File: src/rtl/ifetch_queue.sv
// rtl/ifetch_queue.sv - 16-bit word prefetch ring feeding a 32-bit fetch window.
// Words retire as the PC advances; any non-sequential PC flushes the ring.
module ifetch_queue #(
  parameter int DEPTH = 4
) (
  input  logic        clk,
  input  logic        a_rst,
  input  logic [15:0] i_mem_pc,
  output logic [31:0] i_mem_opcode,
  output logic        i_mem_rdy,
  output logic        im_req,
  output logic [15:0] im_addr,
  input  logic        im_rdy,
  input  logic [15:0] im_data
);

  localparam int PW = $clog2(DEPTH);
  localparam int CW = PW + 1;

  logic [15:0]   mem_q [DEPTH];
  logic [PW-1:0] rd_ptr_q, rd_ptr_d, wr_ptr_q, wr_ptr_d;
  logic [CW-1:0] count_q, count_d;
  logic [15:0]   head_addr_q, head_addr_d;
  logic [15:0]   fetch_addr_q, fetch_addr_d;
  logic          discard_q, discard_d;
  logic          im_req_q, im_req_d;
  logic [15:0]   im_addr_q, im_addr_d;

  logic [15:0]   delta;
  logic [CW-1:0] delta_s;
  logic [CW:0]   need;
  logic [PW-1:0] idx0, idx1;
  logic          hit, resp, wr_en, issue;
  logic [CW-1:0] count_pop;
  logic [15:0]   fetch_next;

  always_comb begin
    delta        = i_mem_pc - head_addr_q;
    delta_s      = delta[CW-1:0];
    hit          = (delta <= 16'd2) && (delta <= 16'(count_q));
    idx0         = rd_ptr_q + delta[PW-1:0];
    idx1         = idx0 + PW'(1);
    i_mem_opcode = {mem_q[idx1], mem_q[idx0]};
    need         = {1'b0, delta_s} + (CW+1)'(2);
    i_mem_rdy    = hit && ({1'b0, count_q} >= need);

    resp  = im_req_q & im_rdy;
    // A response landing on a flush cycle belongs to the old stream.
    wr_en = resp & hit & ~discard_q;

    rd_ptr_d    = wr_ptr_q;
    head_addr_d = i_mem_pc;
    count_pop   = '0;
    fetch_next  = i_mem_pc;
    if (hit) begin
      rd_ptr_d    = rd_ptr_q + delta[PW-1:0];
      head_addr_d = head_addr_q + delta;
      count_pop   = count_q - delta_s;
      fetch_next  = fetch_addr_q;
    end

    wr_ptr_d = wr_ptr_q + PW'(wr_en);
    count_d  = count_pop + CW'(wr_en);
    issue    = (!im_req_q || im_rdy) && (count_d < CW'(DEPTH));

    discard_d = discard_q;
    if (resp)
      discard_d = 1'b0;
    else if (!hit && im_req_q)
      discard_d = 1'b1;

    im_req_d     = im_req_q;
    im_addr_d    = im_addr_q;
    fetch_addr_d = fetch_next;
    if (issue) begin
      im_req_d     = 1'b1;
      im_addr_d    = fetch_next;
      fetch_addr_d = fetch_next + 16'd1;
    end else if (resp) begin
      im_req_d = 1'b0;
    end
  end

  always_ff @(posedge clk) begin
    if (a_rst) begin
      rd_ptr_q     <= '0;
      wr_ptr_q     <= '0;
      count_q      <= '0;
      head_addr_q  <= '0;
      fetch_addr_q <= '0;
      discard_q    <= 1'b0;
      im_req_q     <= 1'b0;
      im_addr_q    <= '0;
    end else begin
      rd_ptr_q     <= rd_ptr_d;
      wr_ptr_q     <= wr_ptr_d;
      count_q      <= count_d;
      head_addr_q  <= head_addr_d;
      fetch_addr_q <= fetch_addr_d;
      discard_q    <= discard_d;
      im_req_q     <= im_req_d;
      im_addr_q    <= im_addr_d;
    end
  end

  always_ff @(posedge clk) begin
    if (!a_rst && wr_en)
      mem_q[wr_ptr_q] <= im_data;
  end

  assign im_req  = im_req_q;
  assign im_addr = im_addr_q;

endmodule
File: config.mk
export PLATFORM = ihp-sg13g2
export DESIGN_NAME = ifetch_queue
export DESIGN_NICKNAME = d
export VERILOG_FILES = /design/src/rtl/ifetch_queue.sv
export SDC_FILE = /design/constraint.sdc
export NUM_CORES = 1
export LEC_CHECK = 0
export ABC_CLOCK_PERIOD_IN_PS = 2800
export BUFFER_PORTS_ARGS = -buffer_cell sg13g2_buf_1
export CAP_MARGIN = 5
export CELL_PAD_IN_SITES_DETAIL_PLACEMENT = 0
export CELL_PAD_IN_SITES_GLOBAL_PLACEMENT = 2
export CORE_ASPECT_RATIO = 0.8
export CORE_MARGIN = 20
export CORE_UTILIZATION = 40
export DETAILED_ROUTE_END_ITERATION = 6
export GPL_ROUTABILITY_DRIVEN = 0
export GPL_TIMING_DRIVEN = 0
export PLACE_DENSITY = 0.81
export SYNTH_ARGS = -nofsm -noshare
export SYNTH_HDL_FRONTEND = slang
export SYNTH_SLANG_ARGS = --single-unit
File: constraint.sdc
create_clock -name clk -period 2.8 [get_ports clk]
set_input_delay 0.56 -clock clk [delete_from_list [all_inputs] [get_ports clk]]
set_output_delay 0.56 -clock clk [all_outputs]
set_load 0.01 [all_outputs]
==> impl_metrics.tcl <==
set metrics [dict create \
    internal_power_mw 4.380 \
    grt_pass1_vias 6851 \
    fin_crit_ps 2826 \
    htreeDepth 5 \
    comb_power_share_pct 10.9 \
    grt_max_degree 17 \
    dieArea_sq_um 51080 \
    ys_seq_area_share_pct 42.93 \
    power_frac_clock_pct 44.5 \
    worst_slew_pin_slew_ps 274.6 \
    grt_pass1_wl_um 46900 \
    drt_iter0_drc 221 \
    finClkSkew_ps 4.329 \
    clock-sinks 121 \
    synthCells 749 \
    area_growth_pct 29.72 \
    switching_share_pct 18.79 \
    path_buf_inv 5 \
    io_pins 85 \
    pre_cts_slack_ps -874.8 \
    crit_path_end_kind "output pin" \
    cp.arrival_ps 2270 \
    wl_um 30580 \
    crit_required_ps 2240 \
    cp-start-kind "input port" \
    antenna_found_initial 0 \
    grt_use_metal3_pct 14.92 \
    crit_family "simple AND/OR/NAND/NOR gates" \
    clk_pin_slew_worst_paths_ps 30 \
    cts_hold_buffers 0 \
    failed_checks "max-fanout violations, negative setup slack" \
    relSlewSlack_pct 89.05 \
    clock_latency_ps 370 \
    grtUsagemetal4_pct 0.1301 \
    fillers 1878 \
    drc_errors 0 \
    hpwl_um 22950 \
    worst_hold_path_type "reg -> reg" \
    avgSynthCellArea_sq_um 18.44 \
    crit_path_frequent_cell "buf_2" \
    dominantRegCellSynth "dfrbpq_1" \
    clockBufferDepth 3 \
    power_density_nw_per_um2 301.2 \
    via_per_inst 5.635 \
    ys_top_cells_by_area "dfrbpq_1, mux2_1, mux4_1, nor2_1, xnor2_1" \
    via_count 6204 \
    taps 0 \
    setup_slack_ps -25.81 \
    cp_slowest_stage_delay_ps 210 \
    synth.top_cell.area_share_pct 42.93 \
    drtAntennaViolNets 0 \
    dr.pass1.iters 4 \
    core_area_sq_um 33700 \
    initial_utilization_pct 40.97 \
    drv_cap 0 \
    fp-row-count 43 \
    cp_cell_sequence "buf_2 -> xnor2_1 -> and4_1 -> and4_1 -> o21ai_1 -> buf_2 -> buf_1 -> a21o_1 -> a221oi_1 -> nor3_2 -> buf_4 -> nor4_2 -> buf_2" \
    cp_max_fo 8 \
    grt_use_total_pct 8.031 \
    rsz0062_at_grt "true" \
    final_hold_viol_count 0 \
    nets 1131 \
    finalCritPeriodShare_pct 100.9 \
    cts_inserted_buffers 49 \
    synth.most_common_cell "dfrbpq_1" \
    slew_viol_final 0 \
    status "finished with violations" \
    seqPwrFrac_pct 44.6 \
    synth_common_cells "dfrbpq_1, mux2_1, nor2_1" \
    drive_above_1_share_pct 12.26 \
    fmax_mhz 353.9 \
    synth_largest_area_cell "dfrbpq_1" \
    synth_cell_types 37 \
    crit_slowest_cell "and4_1" \
    crit_type "in -> out" \
    finalSetupViolations 1 \
    use_metal2_pct 17.29 \
    wl_per_cell_um 27.77 \
    antenna_cells 0 \
    fp.dieH_um 206.2 \
    ys_warn_count 1 \
    ir_drop_v 0.003581 \
    portBuffers 74 \
    drv_fanout 1 \
    cts_root_buf "buf_8" \
    leakagePower_nw 1101 \
    die_x_um 247.7 \
    grt.busiest_layer "Metal2" \
    grt_overflow 0 \
    synth-seq-cells 121 \
    p_total_mw 5.396 \
    switching_power_mw 1.014 \
    cts_tree "done" \
    synthesis.area_sq_um 13810 \
]
[kinds of logic after synthesis]
kind of cell / share of synthesized area, %
simple gates: 15.96
mux: 21.05
flops: 42.93
compound gates: 8.000
buf+inv: 6.228
xor+xnor: 5.781
other cells: 0.05256
[per-stage QoR]
stage	area, sq um	TNS, ps	util (%)	hold slack, ps	cells
6_report	17910	-25.81	53.15	303.6	1101
5_1_grt	17910	-1048	53.15	324.3	1101
4_1_cts	17670	-155.7	52.42	303.8	1089
3_5_place_dp	15460	-67190	45.86	296.6	976
3_3_place_gp	15220	-18030	45.15	294.3	943
2_1_floorplan	14680	0	-	291.4	869
[final timing paths]
path / slack, ps / start / depth (start not counted) / to
worst max-delay path: -30 / i_mem_pc[9] / 13 / i_mem_rdy
worst min-delay path: 300 / im_addr[3]$_SDFFE_PP0P_ / 2 / im_addr[3]$_SDFFE_PP0P_
worst max register to register: 140 / head_addr_q[0]$_SDFF_PP0_ / 18 / mem_q[2][11]$_DFFE_PP_
worst min register to register: 300 / im_addr[3]$_SDFFE_PP0P_ / 2 / im_addr[3]$_SDFFE_PP0P_
[placed cells by master, fill, tap and decap left out, types with 11 or more instances in the layout]
cell	netlist	layout
nor2b_1	21	17
xnor2_1	36	36
nand2b_1	18	16
nand3_1	23	23
a21oi_1	28	25
inv_1	39	43
buf_1	35	179
xor2_1	19	19
buf_4	7	15
mux2_1	93	93
nand4_1	11	11
buf_8	2	42
mux4_1	32	32
o21ai_1	33	33
a221oi_1	23	23
tiehi	1	121
dfrbpq_1	121	119
buf_16	3	22
buf_2	12	26
nor2_1	78	76
nand2_1	39	38
[worst register-to-register path, stage delays in order (launching register included)]
cell and delay, ps:
dfrbpq_2 190, nor2b_2 130, buf_8 100, a221oi_1 80
a21o_2 190, o21ai_1 110, nand4_1 210, a22oi_1 150
xor2_1 170, nand4_1 130, buf_4 120, buf_8 80
buf_8 70, nor4_2 180, nand3b_1 130, buf_4 140
buf_16 90, buf_4 110, mux2_1 150
[metal layers]
metal,share of wire [%],wire [um]
Metal2,49,14860
Metal3,50,15410
Metal4,0.96,295
Metal5,0.059,18
[area by class of cell]
cell class / instances / area (sq um) / area share, %
Clock inverter: 7 / 38.10 / 0.2127
Timing Repair Buffer: 180 / 1579 / 8.812
Multi-Input combinational cell: 529 / 7103 / 39.65
Buffer: 55 / 658.6 / 3.677
Clock buffer: 49 / 1504 / 8.397
Inverter: 39 / 221.4 / 1.236
Sequential cell: 121 / 5931 / 33.11
Tie cell: 121 / 878.2 / 4.902
[repair_timing]
item | in CTS | in global routing
gates cloned | 0 | 0
setup endpoints to repair | 130 | 98
gates resized for setup | 54 | 40
pin swaps | 31 | 34
setup buffers | 63 | 26
[power by group through the flow]
stage / clock network (mW) / registers [mW] / logic (mW)
2_1_floorplan: 0 / 2.42 / 0.380
3_3_place_gp: 0 / 2.42 / 0.502
3_5_place_dp: 0 / 2.42 / 0.512
4_1_cts: 2.42 / 2.41 / 0.571
5_1_grt: 2.52 / 2.41 / 0.644
6_report: 2.40 / 2.41 / 0.590
[state kept, by name, summed over array words and instances (netlist names)]
name and cells:
im_req 1, rd_ptr_q 2, fetch_addr_q 16, wr_ptr_q 2
mem_q 64, im_addr 16, discard_q 1, count_q 3
head_addr_q 16
(Power assumes the default switching activity.)
